## config.mk

```make
export PLATFORM = asap7
export DESIGN_NAME = fifo_word_packer
export DESIGN_NICKNAME = d
export VERILOG_FILES = /design/src/rtl/fifo_pkg.sv /design/src/rtl/fifo_rd_tracker.sv /design/src/rtl/fifo_word_packer.sv
export SDC_FILE = /design/constraint.sdc
export NUM_CORES = 1
export LEC_CHECK = 0
export ABC_AREA = 1
export BUFFER_PORTS_ARGS = -buffer_cell BUFx2_ASAP7_75t_R
export CORE_MARGIN = 0.5
export CORE_UTILIZATION = 50
export CORNER = BC
export DETAILED_ROUTE_END_ITERATION = 8
export PLACE_DENSITY = 0.85
export SETUP_SLACK_MARGIN = 30.0
export SLEW_MARGIN = 20
export SYNTH_ARGS = -nofsm -noshare
export SYNTH_HDL_FRONTEND = slang
export SYNTH_SLANG_ARGS = --single-unit
export TNS_END_PERCENT = 30
```

## constraint.sdc

```tcl
# times in ps, capacitances in fF
create_clock -name clk -period 250 [get_ports clk]
set_clock_uncertainty 15 [all_clocks]
set_input_delay 25 -clock clk [delete_from_list [all_inputs] [get_ports clk]]
set_output_delay 25 -clock clk [all_outputs]
set_load 1 [all_outputs]
```

## src/rtl/fifo_pkg.sv

```systemverilog
// Shared definitions for the FIFO read-side byte packer: data width default,
// packer state encoding and the lane keep-mask helper.
package fifo_pkg;

  localparam int DATA_W_DEF = 8;
  localparam int MAX_LANES  = 8;
  localparam int MASK_CNT_W = 4;

  typedef enum logic [1:0] {FILL, DRAIN, OUT} pack_state_t;

  // Thermometer mask with the lowest 'count' lanes set.
  function automatic logic [MAX_LANES-1:0] keep_mask(input logic [MASK_CNT_W-1:0] count);
    logic [MAX_LANES-1:0] mask;
    mask = '0;
    for (int i = 0; i < MAX_LANES; i++) begin
      mask[i] = (MASK_CNT_W'(i) < count);
    end
    return mask;
  endfunction

endpackage

```

## src/rtl/fifo_rd_tracker.sv

```systemverilog
// Counts FIFO pops issued and bytes captured, and aligns the capture strobe
// with the FIFO read latency so the packer knows which lane to load.
module fifo_rd_tracker #(
  parameter int BYTES_PER_WORD = 4,
  parameter int RD_LATENCY     = 1,
  parameter int CNT_W          = $clog2(BYTES_PER_WORD + 1),
  parameter int LANE_W         = $clog2(BYTES_PER_WORD)
) (
  input  logic              clk,
  input  logic              rst,
  input  logic              rd_en,
  input  logic              clear,
  output logic [CNT_W-1:0]  issued,
  output logic [CNT_W-1:0]  captured,
  output logic              cap_strobe,
  output logic [LANE_W-1:0] cap_lane
);

  generate
    if (RD_LATENCY == 0) begin : g_lat0
      assign cap_strobe = rd_en;
    end else begin : g_lat1
      // Read data shows up one cycle after the pop edge.
      logic pend;
      always_ff @(posedge clk) begin
        if (!rst || clear) pend <= 1'b0;
        else               pend <= rd_en;
      end
      assign cap_strobe = pend;
    end
  endgenerate

  assign cap_lane = captured[LANE_W-1:0];

  always_ff @(posedge clk) begin
    if (!rst || clear) begin
      issued   <= '0;
      captured <= '0;
    end else begin
      if (rd_en)      issued   <= issued + CNT_W'(1);
      if (cap_strobe) captured <= captured + CNT_W'(1);
    end
  end

endmodule

```

## src/rtl/fifo_word_packer.sv

```systemverilog
// Pops bytes from the 8-bit FIFO and packs them LSB-first into wide words,
// with flush support for emitting a partial word under a keep mask.
module fifo_word_packer
  import fifo_pkg::*;
#(
  parameter int DATA_W         = DATA_W_DEF,
  parameter int BYTES_PER_WORD = 4,
  parameter int RD_LATENCY     = 1
) (
  input  logic                             clk,
  input  logic                             rst,
  input  logic                             fifo_empty,
  input  logic [DATA_W-1:0]                fifo_data_out,
  output logic                             fifo_rd_en,
  input  logic                             flush,
  output logic [DATA_W*BYTES_PER_WORD-1:0] word_out,
  output logic [BYTES_PER_WORD-1:0]        word_keep,
  output logic                             word_valid,
  input  logic                             word_ready,
  output logic                             busy
);

  localparam int CNT_W  = $clog2(BYTES_PER_WORD + 1);
  localparam int LANE_W = $clog2(BYTES_PER_WORD);
  localparam logic [CNT_W-1:0] FULL_CNT = CNT_W'(BYTES_PER_WORD);

  pack_state_t                            state;
  logic                                   flush_pending;
  logic [BYTES_PER_WORD-1:0][DATA_W-1:0]  lanes;
  logic [CNT_W-1:0]                       issued;
  logic [CNT_W-1:0]                       captured;
  logic [CNT_W-1:0]                       cap_next;
  logic                                   cap_strobe;
  logic                                   accept;
  logic [LANE_W-1:0]                      cap_lane;

  assign fifo_rd_en = rst && (state == FILL) && !fifo_empty &&
                      (issued < FULL_CNT) && !flush_pending;
  assign accept     = (state == OUT) && word_valid && word_ready;
  assign cap_next   = captured + CNT_W'(cap_strobe);
  assign busy       = (captured != '0) || (issued != captured) || word_valid;
  assign word_out   = lanes;

  fifo_rd_tracker #(
    .BYTES_PER_WORD (BYTES_PER_WORD),
    .RD_LATENCY     (RD_LATENCY),
    .CNT_W          (CNT_W),
    .LANE_W         (LANE_W)
  ) u_tracker (
    .clk        (clk),
    .rst        (rst),
    .rd_en      (fifo_rd_en),
    .clear      (accept),
    .issued     (issued),
    .captured   (captured),
    .cap_strobe (cap_strobe),
    .cap_lane   (cap_lane)
  );

  // Decisions use cap_next so a byte landing this edge counts toward completion.
  always_ff @(posedge clk) begin
    if (!rst) begin
      state         <= FILL;
      flush_pending <= 1'b0;
      lanes         <= '0;
      word_keep     <= '0;
      word_valid    <= 1'b0;
    end else begin
      if (cap_strobe) lanes[cap_lane] <= fifo_data_out;
      case (state)
        FILL: begin
          if (cap_next == FULL_CNT) begin
            state         <= OUT;
            word_keep     <= '1;
            word_valid    <= 1'b1;
            flush_pending <= 1'b0;
          end else if (flush_pending) begin
            if (issued != cap_next) begin
              state <= DRAIN;
            end else if (cap_next != '0) begin
              state         <= OUT;
              word_keep     <= BYTES_PER_WORD'(keep_mask(MASK_CNT_W'(cap_next)));
              word_valid    <= 1'b1;
              flush_pending <= 1'b0;
            end else begin
              flush_pending <= 1'b0;
            end
          end else if (flush) begin
            flush_pending <= 1'b1;
          end
        end
        DRAIN: begin
          if (issued == cap_next) begin
            flush_pending <= 1'b0;
            if (cap_next != '0) begin
              state      <= OUT;
              word_keep  <= BYTES_PER_WORD'(keep_mask(MASK_CNT_W'(cap_next)));
              word_valid <= 1'b1;
            end else begin
              state <= FILL;
            end
          end
        end
        OUT: begin
          // A flush seen here is held and applied to the following word.
          if (flush) flush_pending <= 1'b1;
          if (word_ready) begin
            state      <= FILL;
            word_valid <= 1'b0;
            word_keep  <= '0;
            lanes      <= '0;
          end
        end
        default: state <= FILL;
      endcase
    end
  end

endmodule

```

Word-level counts from Yosys, hierarchy flattened
Cells that the tools add are included.
{"block": "classes", "addsub": 3, "mul": 0, "div": 0, "magnitude_cmp": 7, "eq_ne": 12, "shifts": 0, "muxes": 35, "bitwise": 0, "n_reduce_logical": 20}
{"op": "two-way mux 32 bit", "n": 3}
{"op": "bitwise mux 32 bit", "n": 1}
{"op": "two-way mux 4 bit", "n": 6}
{"op": "demux 8 bit (select 2 bit)", "n": 1}
{"op": "two-way mux 2 bit", "n": 7}
{"op": "two-way mux 1 bit", "n": 12}
{"op": "case mux 4 bit (3 select lines)", "n": 1}
{"op": "nonzero test 3 bit", "n": 3}
{"op": "two-way mux 8 bit", "n": 1}
{"op": "logical AND 1 bit", "n": 7}
{"op": "adder 3 x 1 -> 3 bit, second input constant", "n": 2}
{"op": "< comparator 1 x 3 -> 1 bit, first input constant", "n": 2}
{"op": "< comparator 2 x 3 -> 1 bit, first input constant", "n": 2}
{"op": "inequality test 2 bit, second input constant", "n": 3}
{"op": "inequality test 3 bit", "n": 2}
{"op": "case mux 1 bit (3 select lines)", "n": 2}
{"op": "case mux 2 bit (3 select lines)", "n": 1}
{"op": "AND reduction 5 bit", "n": 1}
{"op": "inequality test 4 x 1 -> 1 bit, second input constant", "n": 1}
{"op": "AND reduction 4 bit", "n": 1}
{"op": "adder 3 x 1 -> 3 bit", "n": 1}
{"op": "== test 3 bit", "n": 1}
{"op": "== test 3 bit, second input constant", "n": 1}
{"op": "zero test 1 bit", "n": 3}
{"op": "10 further kinds", "n": 12}
{"block": "word_totals", "ff_bits": 47, "latch_bits": 0, "ram_bits": 0, "mem_bits_ro": 0, "in_bits": 13, "output_inout_bits": 39, "word_cells": 88, "mem_count": 0}

Depth between registers and ports, before layout
Gate-level depths: netlist of run 1.
{"block": "depth", "ltp_word": 8, "mapped_depth": 12, "ltp_nobuf": 11}

By module
Synthesis of run 1 repeated with hierarchy kept, for this count alone.
{"block": "unflattened", "cells_unflattened": 315, "hier_area_um2": 38.622}
{"mod": "fifo_word_packer", "instances": 1, "cells_each": 275, "area_per_inst_um2": 33.505, "seq_area_each_um2": 11.664}
{"mod": "fifo_rd_tracker", "instances": 1, "cells_each": 40, "area_per_inst_um2": 5.118, "seq_area_each_um2": 2.041}

Worst setup path after synthesis of run 1
Ideal clock, no wire load.
{"block": "synth_path", "kind": "reg2reg", "startpoint": "register u_tracker.captured[0]", "endpoint": "register word_keep[3]", "setup_time_ps": 13.4, "arrival_ps": 198.9, "required_ps": 221.6, "slack_ps": 22.7, "stages_incl_launch_ff": 11, "n_path_buf": 1, "synth_period_minus_slack_ps": 227.3, "cell_sequence": "DFFHQNx1 -> NOR2x2 -> NAND2x2 -> BUFx6f -> NAND3x1 -> AOI21x1 -> NAND2x1 -> AOI21x1 -> INVx3 -> OAI21x1 -> AOI21x1"}
{"block": "synth_via", "elab_chain_len": 7, "elab_cells_between_ends": 16, "cone_classes": "add/sub: 1; order compare: 1; eq/ne: 6; mux: 6; reduce/logical: 2"}
{"item": "from (decl)", "line_no": "fifo_rd_tracker.sv:14", "source": "output logic [CNT_W-1:0] captured,"}
{"item": "from (signal assigned)", "line_no": "fifo_rd_tracker.sv:41", "source": "if (cap_strobe) captured <= captured + CNT_W'(1);"}
{"item": "adder 3 x 1 -> 3 bit (*)", "line_no": "fifo_word_packer.sv:40", "source": "assign cap_next = captured + CNT_W'(cap_strobe);"}
{"item": "< comparator 2 x 3 -> 1 bit or nonzero test 3 bit (tied branches)", "line_no": "fifo_pkg.sv:16, fifo_word_packer.sv:80, fifo_word_packer.sv:95"}
{"item": "two-way mux 4 bit", "line_no": "fifo_word_packer.sv:80, fifo_word_packer.sv:95"}
{"item": "two-way mux 4 bit", "line_no": "fifo_word_packer.sv:78", "source": "if (issued != cap_next) begin"}
{"item": "two-way mux 4 bit", "line_no": "fifo_word_packer.sv:77", "source": "end else if (flush_pending) begin"}
{"item": "two-way mux 4 bit", "line_no": "fifo_word_packer.sv:72", "source": "if (cap_next == FULL_CNT) begin"}
{"item": "case mux 4 bit (3 select lines)", "line_no": "fifo_word_packer.sv:70", "source": "case (state)"}
{"item": "to (signal assigned)", "line_no": "fifo_word_packer.sv:82", "source": "word_keep <= BYTES_PER_WORD'(keep_mask(MASK_CNT_W'(cap_next)));"}
{"item": "to (signal assigned)", "line_no": "fifo_word_packer.sv:97", "source": "word_keep <= BYTES_PER_WORD'(keep_mask(MASK_CNT_W'(cap_next)));"}
{"item": "to (decl)", "line_no": "fifo_word_packer.sv:17", "source": "output logic [BYTES_PER_WORD-1:0] word_keep,"}
Mark *: on every way between the ends. The rest lies on a longest branch, timed or not. The select of a mux whose other input is x is not followed.
A chain may end at the register's enable or synchronous reset.

Final worst setup path of run 1
{"block": "layout_path", "startpoint": "register u_tracker.g_lat1.pend (netlist: u_tracker.cap_strobe)", "endpoint": "register word_keep[1]"}
{"block": "layout_via", "elab_chain_len": 7, "elab_cells_between_ends": 16, "cone_classes": "add/sub: 1; order compare: 1; eq/ne: 6; mux: 6; reduce/logical: 2"}
{"item": "from (decl)", "line_no": "fifo_rd_tracker.sv:24", "source": "logic pend;"}
{"item": "from (signal assigned)", "line_no": "fifo_rd_tracker.sv:27", "source": "else pend <= rd_en;"}
{"item": "adder 3 x 1 -> 3 bit (*)", "line_no": "fifo_word_packer.sv:40"}
{"item": "< comparator 1 x 3 -> 1 bit or nonzero test 3 bit (tied branches)", "line_no": "fifo_pkg.sv:16, fifo_word_packer.sv:80, fifo_word_packer.sv:95"}
{"item": "two-way mux 4 bit", "line_no": "fifo_word_packer.sv:80, fifo_word_packer.sv:95"}
{"item": "two-way mux 4 bit", "line_no": "fifo_word_packer.sv:78"}
{"item": "two-way mux 4 bit", "line_no": "fifo_word_packer.sv:77"}
{"item": "two-way mux 4 bit", "line_no": "fifo_word_packer.sv:72"}
{"item": "case mux 4 bit (3 select lines)", "line_no": "fifo_word_packer.sv:70"}
Marks and branches as above.

==> flow_metrics.py, run 1 <==
metrics = {
    "layout": {
        "final_util": 0.674,
        "drive_above_1_share": 0.465,
        "num_antenna_cells": 0,
        "finalNetCount": 395,
        "design_area_um2": 45.4,
        "area_delta_synth_final_pct": 28.7,
    },
    "detailed_routing": {
        "drc_errors": 0,
        "vias": 2759,
        "drt_wl_total_um": 699,
        "drtPass1Iterations": 3,
        "m4_length_um": 64,
        "wl_m2_um": 259,
        "drtAntennaViolNets": 0,
        "viasPerCell": 6.23,
        "drtIter0Drc": 64,
        "wire_per_inst_um": 1.58,
        "wl_m3_um": 346,
    },
    "grt": {
        "grt_start_max_net_pins": 34,
        "grt_usage": 0.0999,
        "grt_pass1_vias": 2544,
        "grt_pass1_wl_um": 1130,
        "overflow": 0,
    },
    "synthesis": {
        "async_flop_share": 0,
        "post-synth-top-area-fraction": 0.388,
        "ys_warn_count": 1,
        "seq_area_frac_synth": 0.388,
        "yosysMostFrequentCell": "INVx1",
        "yosys_register_bits": 47,
        "synth_area_um2": 35.3,
        "avgSynthCellArea_um2": 0.123,
        "synth_top_area_cell": "DFFHQNx1",
        "synth-main-ff-cell": "DFFHQNx1",
        "synth_area_leaders": "DFFHQNx1 39%, OA211x2 7.9%, INVx1 7.6%",
        "syn_inst": 286,
        "yosys-top-cells-count": "61 x INVx1, 47 x DFFHQNx1, 27 x NAND2x1",
        "synth_cell_types": 25,
        "syn-num-nets": 299,
    },
    "pwr": {
        "p_leak_nw": 30.3,
        "p_total_mw": 1.18,
        "ir_worst_vdd_uv": 7370,
        "powerDensity_nw_per_um2": 26000,
    },
    "cts": {
        "cts_buffers": 5,
        "clkSinkCount": 47,
        "clk_latency_ps": 43,
        "cts-root-buf": "BUFx2",
        "clk_pin_slew_ps": 35,
        "ctsHtreeMaxLevel": 2,
        "cts_tree": "built",
        "clockBufferDepth": 2,
    },
    "timing": {
        "slew_viol_final": 0,
        "period_share": 0.953,
        "finalSetupViolations": 0,
        "tightestPinTransition_ps": 100,
        "setup_tns_ps": 0,
        "max_freq_mhz": 4200,
        "slew_headroom": 0.686,
        "rsz0062_at_grt": "yes",
        "min_period_ps": 238,
        "hold_violations": 0,
    },
    "setup_path": {
        "reg2reg_depth": 11,
        "cp-end-kind": "flop",
        "r2r-end": "word_keep[1]$_SDFFE_PN0P_",
        "r2r-start": "u_tracker.cap_strobe$_SDFF_PP0_",
        "worstSetupStartpointType": "flop",
        "worstSetupPathType": "flop to flop",
        "worstPathArrival_ps": 254,
        "cp_max_fo": 5,
        "r2r_slack_ps": 12,
        "cp.required_ps": 266,
    },
    "floorplan": {
        "die_w_um": 9.40,
        "std_cell_rows": 30,
        "start_util": 0.524,
        "ioPinCount": 52,
        "die_h_um": 9.40,
        "dieArea_um2": 88.4,
        "fp.coreArea_um2": 67.4,
    },
    "placed_design": {
        "port_buffers": 51,
        "gp_congestion": 0.520,
        "place_area_um2": 40.4,
        "dp_hpwl_um": 476,
    },
    "flow_run": {
        "drv_cap": 0,
    },
    "hold_path": {
        "worstHoldPathType": "input pin to flop",
        "hp-start": "flush",
        "hold-path-endpoint": "flush_pending$_SDFFE_PN0P_",
        "hold_depth": 6,
    },
    "status": {
        "outcome": "finished, final reports clean",
    },
}
[cells by family after synthesis]
logic type             Yosys count  share of synthesized area
AND/OR/NAND/NOR                 80                      0.233
XOR/XNOR                         5                     0.0227
flip-flops                      47                      0.388
buffers and inverters           76                      0.110
AO/OA/AOI/OAI                   78                      0.246
[timing repair]
action | 4_1_cts | 5_1_grt
hold endpoints to repair | 31 | 8
setup endpoints to repair | 10 | 17
pin swaps | 9 | 6
resized for setup | 3 | 5
setup buffers | 11 | 4
hold buffers | 23 | 4
[cells in the final DEF, fill, tap and decap left out, types with 4 or more instances in the layout]
cell	netlist	routed
OAI21x1	10	10
NAND2x1	27	27
BUFx6f	2	4
NAND2x2	5	5
OR4x1	10	10
AOI21x1	16	16
NOR2x1	20	20
OA211x2	24	24
INVx1	61	61
BUFx2	8	83
DFFHQNx1	47	43
AO21x1	5	5
OA21x2	21	21
DFFHQNx2	0	4
NAND3x1	8	5
BUFx3	1	18
XOR2x2	5	5
[how the worst max path moves through the flow]
stage | to | slack, ps | cells after the start | startpoint
final | word_keep[1]$_SDFFE_PN0P_ | 12 | 11 | u_tracker.cap_strobe$_SDFF_PP0_
after detailed placement | word_keep[2]$_SDFFE_PN0P_ | 10 | 10 | u_tracker.cap_strobe$_SDFF_PP0_
after global routing | word_keep[0]$_SDFFE_PN0P_ | 5 | 11 | u_tracker.captured[0]$_SDFFE_PP0P_
after floorplan | word_keep[3]$_SDFFE_PN0P_ | 25 | 10 | u_tracker.captured[0]$_SDFFE_PP0P_
after global placement | word_keep[3]$_SDFFE_PN0P_ | 14 | 10 | u_tracker.cap_strobe$_SDFF_PP0_
after CTS | fifo_rd_en | 20 | 4 | u_tracker.issued[2]$_SDFFE_PP0P_
[metal layers]
layer,up-vias,global-route usage,part of all wire
M4,36,0.0252,0.092
M5,0,0.0364,0.040
M2,1443,0.230,0.37
M1,1112,-,-
M3,168,0.195,0.49
M7,-,0,0
M6,0,0,0
[cell type report]
type                    count  area [µm²]
fillers                   300        21.9
multi-input cells         163        18.1
well taps                  60        1.75
clock inverters             2       0.423
clock buffers               6       0.598
inverters                  65        2.93
flip-flops and latches     47        13.8
repair buffers            100        7.84
[power by group]
part / switching, mW / internal (mW)
logic: 0.352 / 0.268
clock network: 0.106 / 0.0630
registers: 0.0352 / 0.357
[critical path, cell delays in order, from the launching register on]
cell	delay (ps)
DFFHQNx2	58
NOR2x2	19
NAND2x2	15
NAND2x2	17
AOI21x1	10
NOR2x1	14
NAND2x1	13
BUFx6f	16
AOI21x1	9
BUFx6f	18
NAND3x1	9
AOI21x1	8
[per-stage QoR]
step,hold slack [ps],std cells,setup WS (ps)
floorplan,15.0,286,25.4
global placement,21.3,393,13.8
detailed placement,21.8,393,10.5
CTS,0.0808,435,20.5
global route,2.79,443,4.98
finish,3.59,443,11.8
[flip-flops by register name (all words and copies together) (netlist names)]
name	cells
flush_pending	1
word_out	32
word_valid	1
state	2
word_keep	4
u_tracker.issued	3
u_tracker.cap_strobe	1
u_tracker.captured	3
Note: power is estimated with default switching activity, not from simulation.
==> run 2: changes to the inputs <==
--- a/config.mk
+++ b/config.mk
@@ -6,12 +6,12 @@
 export NUM_CORES = 1
 export LEC_CHECK = 0
 export ABC_AREA = 1
-export BUFFER_PORTS_ARGS = -buffer_cell BUFx2_ASAP7_75t_R
 export CORE_MARGIN = 0.5
-export CORE_UTILIZATION = 50
+export CORE_UTILIZATION = 63
 export CORNER = BC
 export DETAILED_ROUTE_END_ITERATION = 8
-export PLACE_DENSITY = 0.85
+export DONT_BUFFER_PORTS = 1
+export PLACE_DENSITY = 0.92
 export SETUP_SLACK_MARGIN = 30.0
 export SLEW_MARGIN = 20
 export SYNTH_ARGS = -nofsm -noshare
==> run 2 against run 1 <==
Against the previous run: global-route usage is 3.9 points higher; cell count decreased by 9.3%; worst hold slack lost 0.14 ps; via count increased by 6.7%; combinational power is 3.9% lower; total power up 1.5%; utilization grew 12 points; sequential power grew 2%; design area down 5.3%; largest power group unchanged.
==> flow_metrics.py, run 2 (same netlist as run 1, synthesis figures left out) <==
metrics = {
    "cts": {
        "clk_pin_slew_ps": 38,
        "cts_buffers": 5,
        "ctsHtreeMaxLevel": 2,
        "clockBufferDepth": 2,
        "clkSinkCount": 47,
        "clk_latency_ps": 44,
        "cts-root-buf": "BUFx2",
        "cts_tree": "built",
    },
    "detailed_routing": {
        "wl_m2_um": 283,
        "wl_m3_um": 437,
        "wire_per_inst_um": 2.17,
        "m4_length_um": 120,
        "viasPerCell": 7.32,
        "drtPass1Iterations": 4,
        "drc_errors": 0,
        "drtAntennaViolNets": 0,
        "drt_wl_total_um": 873,
        "vias": 2943,
        "drtIter0Drc": 72,
    },
    "layout": {
        "final_cell_mix": "60 x INVx1, 44 x DFFHQNx1, 38 x BUFx2",
        "largest_reg_flops": 32,
        "final_util": 0.798,
        "final_common_cell": "INVx1",
        "final_cells": 402,
        "drive_above_1_share": 0.408,
        "finalNetCount": 360,
        "area_delta_synth_final_pct": 21.9,
        "num_antenna_cells": 0,
    },
    "floorplan": {
        "dieArea_um2": 72.0,
        "die_w_um": 8.49,
        "start_util": 0.655,
        "fp.coreArea_um2": 53.9,
        "std_cell_rows": 27,
        "die_h_um": 8.49,
        "ioPinCount": 52,
    },
    "timing": {
        "hold_violations": 0,
        "slew_headroom": 0.688,
        "period_share": 0.983,
        "finalSetupViolations": 0,
        "tightestPinTransition_ps": 99.8,
        "slew_viol_final": 0,
        "min_period_ps": 246,
        "setup_tns_ps": 0,
        "worst_hold_slack_ps": 3.45,
        "rsz0062_at_grt": "yes",
        "max_freq_mhz": 4070,
    },
    "placed_design": {
        "dp_cells": 335,
        "gp_congestion": 0.514,
        "port_buffers": 0,
        "dp_hpwl_um": 450,
    },
    "pwr": {
        "ir_worst_vdd_uv": 6130,
        "powerDensity_nw_per_um2": 27800,
        "p_leak_nw": 29.4,
    },
    "grt": {
        "grt_start_max_net_pins": 34,
        "overflow": 0,
        "grt_pass1_vias": 2491,
        "grt_usage": 0.139,
        "grt_pass1_wl_um": 1190,
    },
    "hold_path": {
        "worstHoldPathType": "input pin to flop",
    },
    "setup_path": {
        "cp.required_ps": 266,
        "cp_max_fo": 5,
        "cp-end-kind": "flop",
        "worstPathArrival_ps": 262,
        "worstSetupStartpointType": "flop",
        "worstSetupPathType": "flop to flop",
    },
    "flow_run": {
        "drv_cap": 0,
    },
    "status": {
        "outcome": "finished, final reports clean",
    },
}
==> run 2: cell types whose count changed in the layout (fill, tap and decap cells not counted), sizes merged <==
cell  previous run  this run
BUF            106        71
==> run 2: area by class of cell <==
cell class	count	area (µm²)
clock buffer	6	0.802
clock inverter	2	0.467
fill	197	10.9
inverter	65	2.95
multi-input combinational	163	17.9
sequential	47	13.7
tap	54	1.57
timing repair buffer	65	5.58
==> run 2: stage by stage <==
stage / total power, mW / cell area, µm² / setup slack, ps
detailed placement: 0.863 / 36.5 / 12.0
floorplan: 0.832 / 35.3 / 25.4
global route: 1.22 / 43.0 / 0.859
finish: 1.20 / 43.0 / 4.22
global placement: 0.857 / 36.5 / 17.4
CTS: 1.14 / 42.0 / 16.9
==> run 2: routing by layer <==
metal  global-route usage  vias to the layer above  share of wire
M3                  0.288                      316           0.50
M1                      -                     1043              -
M5                 0.0443                        0          0.036
M2                  0.304                     1531           0.32
M4                 0.0341                       53           0.14
M6                      0                        0              0
M7                      0                        -              0
==> run 2: power by group <==
group	switching (mW)	internal [mW]
Clock	0.113	0.0911
Combinational	0.344	0.251
Sequential	0.0430	0.357
==> run 2: path summary, 6_finish.rpt <==
path | from | to | slack (ps) | cells after the start
max | u_tracker.captured[0]$_SDFFE_PP0P_ | word_keep[1]$_SDFFE_PN0P_ | 4 | 10
min | fifo_empty | u_tracker.cap_strobe$_SDFF_PP0_ | 3 | 4
max reg2reg | u_tracker.captured[0]$_SDFFE_PP0P_ | word_keep[1]$_SDFFE_PN0P_ | 4 | 10
min reg2reg | word_valid$_SDFFE_PN0P_ | word_valid$_SDFFE_PN0P_ | 24 | 1
==> run 2: timing repair <==
action	CTS	global route
resized for setup	5	4
hold buffers	33	0
hold endpoints to repair	40	0
endpoints found under the setup margin	9	17
pin swaps	10	5
setup buffers	17	9
==> run 2: worst max-delay path, cell delays in order (launching register included) <==
cell      delay [ps]
DFFHQNx2          62
NOR2x2            21
NAND2x2           14
NAND2x2           18
AOI21x1           10
NOR2x1            14
NAND2x1           15
AOI21x1           25
BUFx3             20
NAND3x1            9
AOI21x1           10
==> run 3: changes to the inputs <==
--- a/config.mk
+++ b/config.mk
@@ -6,12 +6,12 @@
 export NUM_CORES = 1
 export LEC_CHECK = 0
 export ABC_AREA = 1
+export BUFFER_PORTS_ARGS = -buffer_cell BUFx2_ASAP7_75t_R
 export CORE_MARGIN = 0.5
-export CORE_UTILIZATION = 63
+export CORE_UTILIZATION = 56
 export CORNER = BC
 export DETAILED_ROUTE_END_ITERATION = 8
-export DONT_BUFFER_PORTS = 1
-export PLACE_DENSITY = 0.92
+export PLACE_DENSITY_LB_ADDON = 0.08
 export SETUP_SLACK_MARGIN = 30.0
 export SLEW_MARGIN = 20
 export SYNTH_ARGS = -nofsm -noshare
==> run 3 against run 2 <==
Against the previous run: design area up 7.0%; wire length decreased by 23%; via count is 7.2% lower; worst hold slack lost 0.46 ps; combinational power grew 7.2%; setup slack better by 12 ps; utilization down 5.2 points; register-to-register slack better by 12 ps; count of clock-buffer cells in the layout stayed put; cell count is 11% higher; critical path type unchanged.
==> flow_metrics.py, run 3 (same netlist as run 1, synthesis figures left out) <==
metrics = {
    "status": {
        "outcome": "finished, final reports clean",
    },
    "detailed_routing": {
        "drtIter0Drc": 62,
        "drtAntennaViolNets": 0,
        "vias": 2731,
        "drc_errors": 0,
        "viasPerCell": 6.10,
        "wire_per_inst_um": 1.49,
        "drtPass1Iterations": 3,
        "drt_wl_total_um": 668,
    },
    "layout": {
        "final_common_cell": "BUFx2",
        "num_antenna_cells": 0,
        "design_area_um2": 46.0,
        "final_cells": 448,
        "finalNetCount": 402,
        "area_delta_synth_final_pct": 30.4,
        "final_cell_mix": "83 x BUFx2, 61 x INVx1, 44 x DFFHQNx1",
        "largest_reg_flops": 32,
        "drive_above_1_share": 0.479,
        "nFillCells": 322,
    },
    "hold_path": {
        "hold-path-endpoint": "word_out[0]$_SDFF_PN0_",
        "worstHoldPathType": "input pin to flop",
        "hold_depth": 3,
        "hp-start": "fifo_data_out[0]",
    },
    "timing": {
        "setup_tns_ps": 0,
        "max_freq_mhz": 4280,
        "min_period_ps": 234,
        "hold_violations": 0,
        "tightestPinTransition_ps": 103,
        "slew_headroom": 0.678,
        "rsz0062_at_grt": "yes",
        "finalSetupViolations": 0,
        "slew_viol_final": 0,
        "period_share": 0.936,
    },
    "floorplan": {
        "start_util": 0.572,
        "fp.coreArea_um2": 61.7,
        "ioPinCount": 52,
        "die_h_um": 8.94,
        "dieArea_um2": 79.9,
        "die_w_um": 8.94,
        "std_cell_rows": 29,
    },
    "setup_path": {
        "r2r-end": "word_keep[3]$_SDFFE_PN0P_",
        "worstSetupStartpointType": "flop",
        "worstPathArrival_ps": 250,
        "r2r-start": "u_tracker.captured[0]$_SDFFE_PP0P_",
        "crit_path_cell_trace": "NOR2x2 -> NAND2x2 -> BUFx6f -> NAND3x2 -> AOI21x1 -> NAND2x1 -> AOI21x1 -> BUFx6f -> NAND3x2 -> AOI21x1",
        "reg2reg_depth": 10,
        "r2r_slack_ps": 16,
        "crit_path_top_delay_cell": "DFFHQNx2",
        "cp.required_ps": 266,
        "cp-end-kind": "flop",
        "critPathMaxStageDelay_ps": 56,
        "worstSetupPathType": "flop to flop",
        "crit_top_cell": "AOI21x1",
        "cp_max_fo": 5,
    },
    "grt": {
        "top_usage_layer": "M2",
        "grt_start_max_net_pins": 34,
        "gr-usage-m3": 0.192,
        "grtUsagem4": 0.0279,
        "grt_pass1_wl_um": 1070,
        "grt.m2_usage": 0.269,
        "grt_usage": 0.107,
        "overflow": 0,
        "grt_pass1_vias": 2454,
    },
    "placed_design": {
        "place_area_um2": 40.4,
        "dp_hpwl_um": 455,
        "gp_congestion": 0.549,
        "port_buffers": 51,
        "dp_cells": 391,
    },
    "cts": {
        "ctsHtreeMaxLevel": 2,
        "cts-root-buf": "BUFx2",
        "cts_tree": "built",
        "clockBufferDepth": 2,
        "clkSinkCount": 47,
        "clk_latency_ps": 42,
        "clk_pin_slew_ps": 33,
        "cts_buffers": 5,
    },
    "pwr": {
        "p_total_mw": 1.17,
        "powerDensity_nw_per_um2": 25400,
        "p_leak_nw": 31.4,
        "ir_worst_vdd_uv": 6140,
    },
    "flow_run": {
        "drv_cap": 0,
    },
}
## run 3: changes by cell type in the layout (fill, tap and decap cells not counted), moves of 2 or more
cell,previous run,this run
NAND3x1,7,2
BUFx2,38,83
INVx5,0,2
NAND3x2,1,6
## run 3: stage by stage
step	setup WS, ps	hold WS [ps]	util
3_5_place_dp	10.1	21.5	0.654
3_3_place_gp	13.1	21.3	0.654
5_1_grt	8.87	0.356	0.746
2_1_floorplan	25.4	15.0	-
6_report	16.1	2.99	0.746
4_1_cts	22.0	0.113	0.728
## run 3: how the worst max path moves through the flow
stage | start | endpoint | slack [ps] | cells after the start
after CTS | u_tracker.captured[0]$_SDFFE_PP0P_ | word_keep[3]$_SDFFE_PN0P_ | 22 | 10
after global placement | u_tracker.cap_strobe$_SDFF_PP0_ | word_keep[3]$_SDFFE_PN0P_ | 13 | 10
after detailed placement | u_tracker.captured[1]$_SDFFE_PP0P_ | state[1]$_SDFFE_PN0P_ | 10 | 11
after global routing | u_tracker.captured[0]$_SDFFE_PP0P_ | word_keep[3]$_SDFFE_PN0P_ | 9 | 10
final | u_tracker.captured[0]$_SDFFE_PP0P_ | word_keep[3]$_SDFFE_PN0P_ | 16 | 10
after floorplan | u_tracker.captured[0]$_SDFFE_PP0P_ | word_keep[3]$_SDFFE_PN0P_ | 25 | 10
## run 3: power by group
| group | internal [mW] | switching (mW) | total [mW] |
|---|---|---|---|
| registers | 0.357 | 0.0338 | 0.391 |
| logic | 0.278 | 0.360 | 0.638 |
| clock network | 0.0399 | 0.0984 | 0.138 |
| total | 0.675 | 0.492 | 1.17 |
## run 3: cell type report
cell class              count  area (µm²)  area share
well taps                  58        1.69      0.0367
repair buffers            107        8.53       0.185
flip-flops and latches     47        13.7       0.299
multi-input cells         163        18.5       0.402
clock buffers               6       0.437     0.00950
clock inverters             2       0.204     0.00443
inverters                  65        2.92      0.0633
## run 3: critical path, delay by kind of cell, from the launching register on
| family | cells | cell delay [ps] |
|---|---|---|
| and+or+nand+nor | 5 | 68 |
| DFF | 1 | 56 |
| AOI/OAI and AO/OA | 3 | 42 |
| buffers and inverters | 2 | 37 |
## run 3: timing repair
action	CTS	global route
hold buffers	20	6
setup buffers	19	4
pin swaps	20	9
setup endpoints to repair	10	18
resized for setup	6	2
endpoints found under the hold margin	31	10
## run 3: per-layer routing
layer  routed length (µm)  vias to the layer above  part of all wire
M6                      0                        0                 0
M4                     55                       34             0.082
M7                      0                        -                 0
M3                    309                      137              0.46
M5                     20                        0             0.030
M1                      -                     1122                 -
M2                    282                     1438              0.42
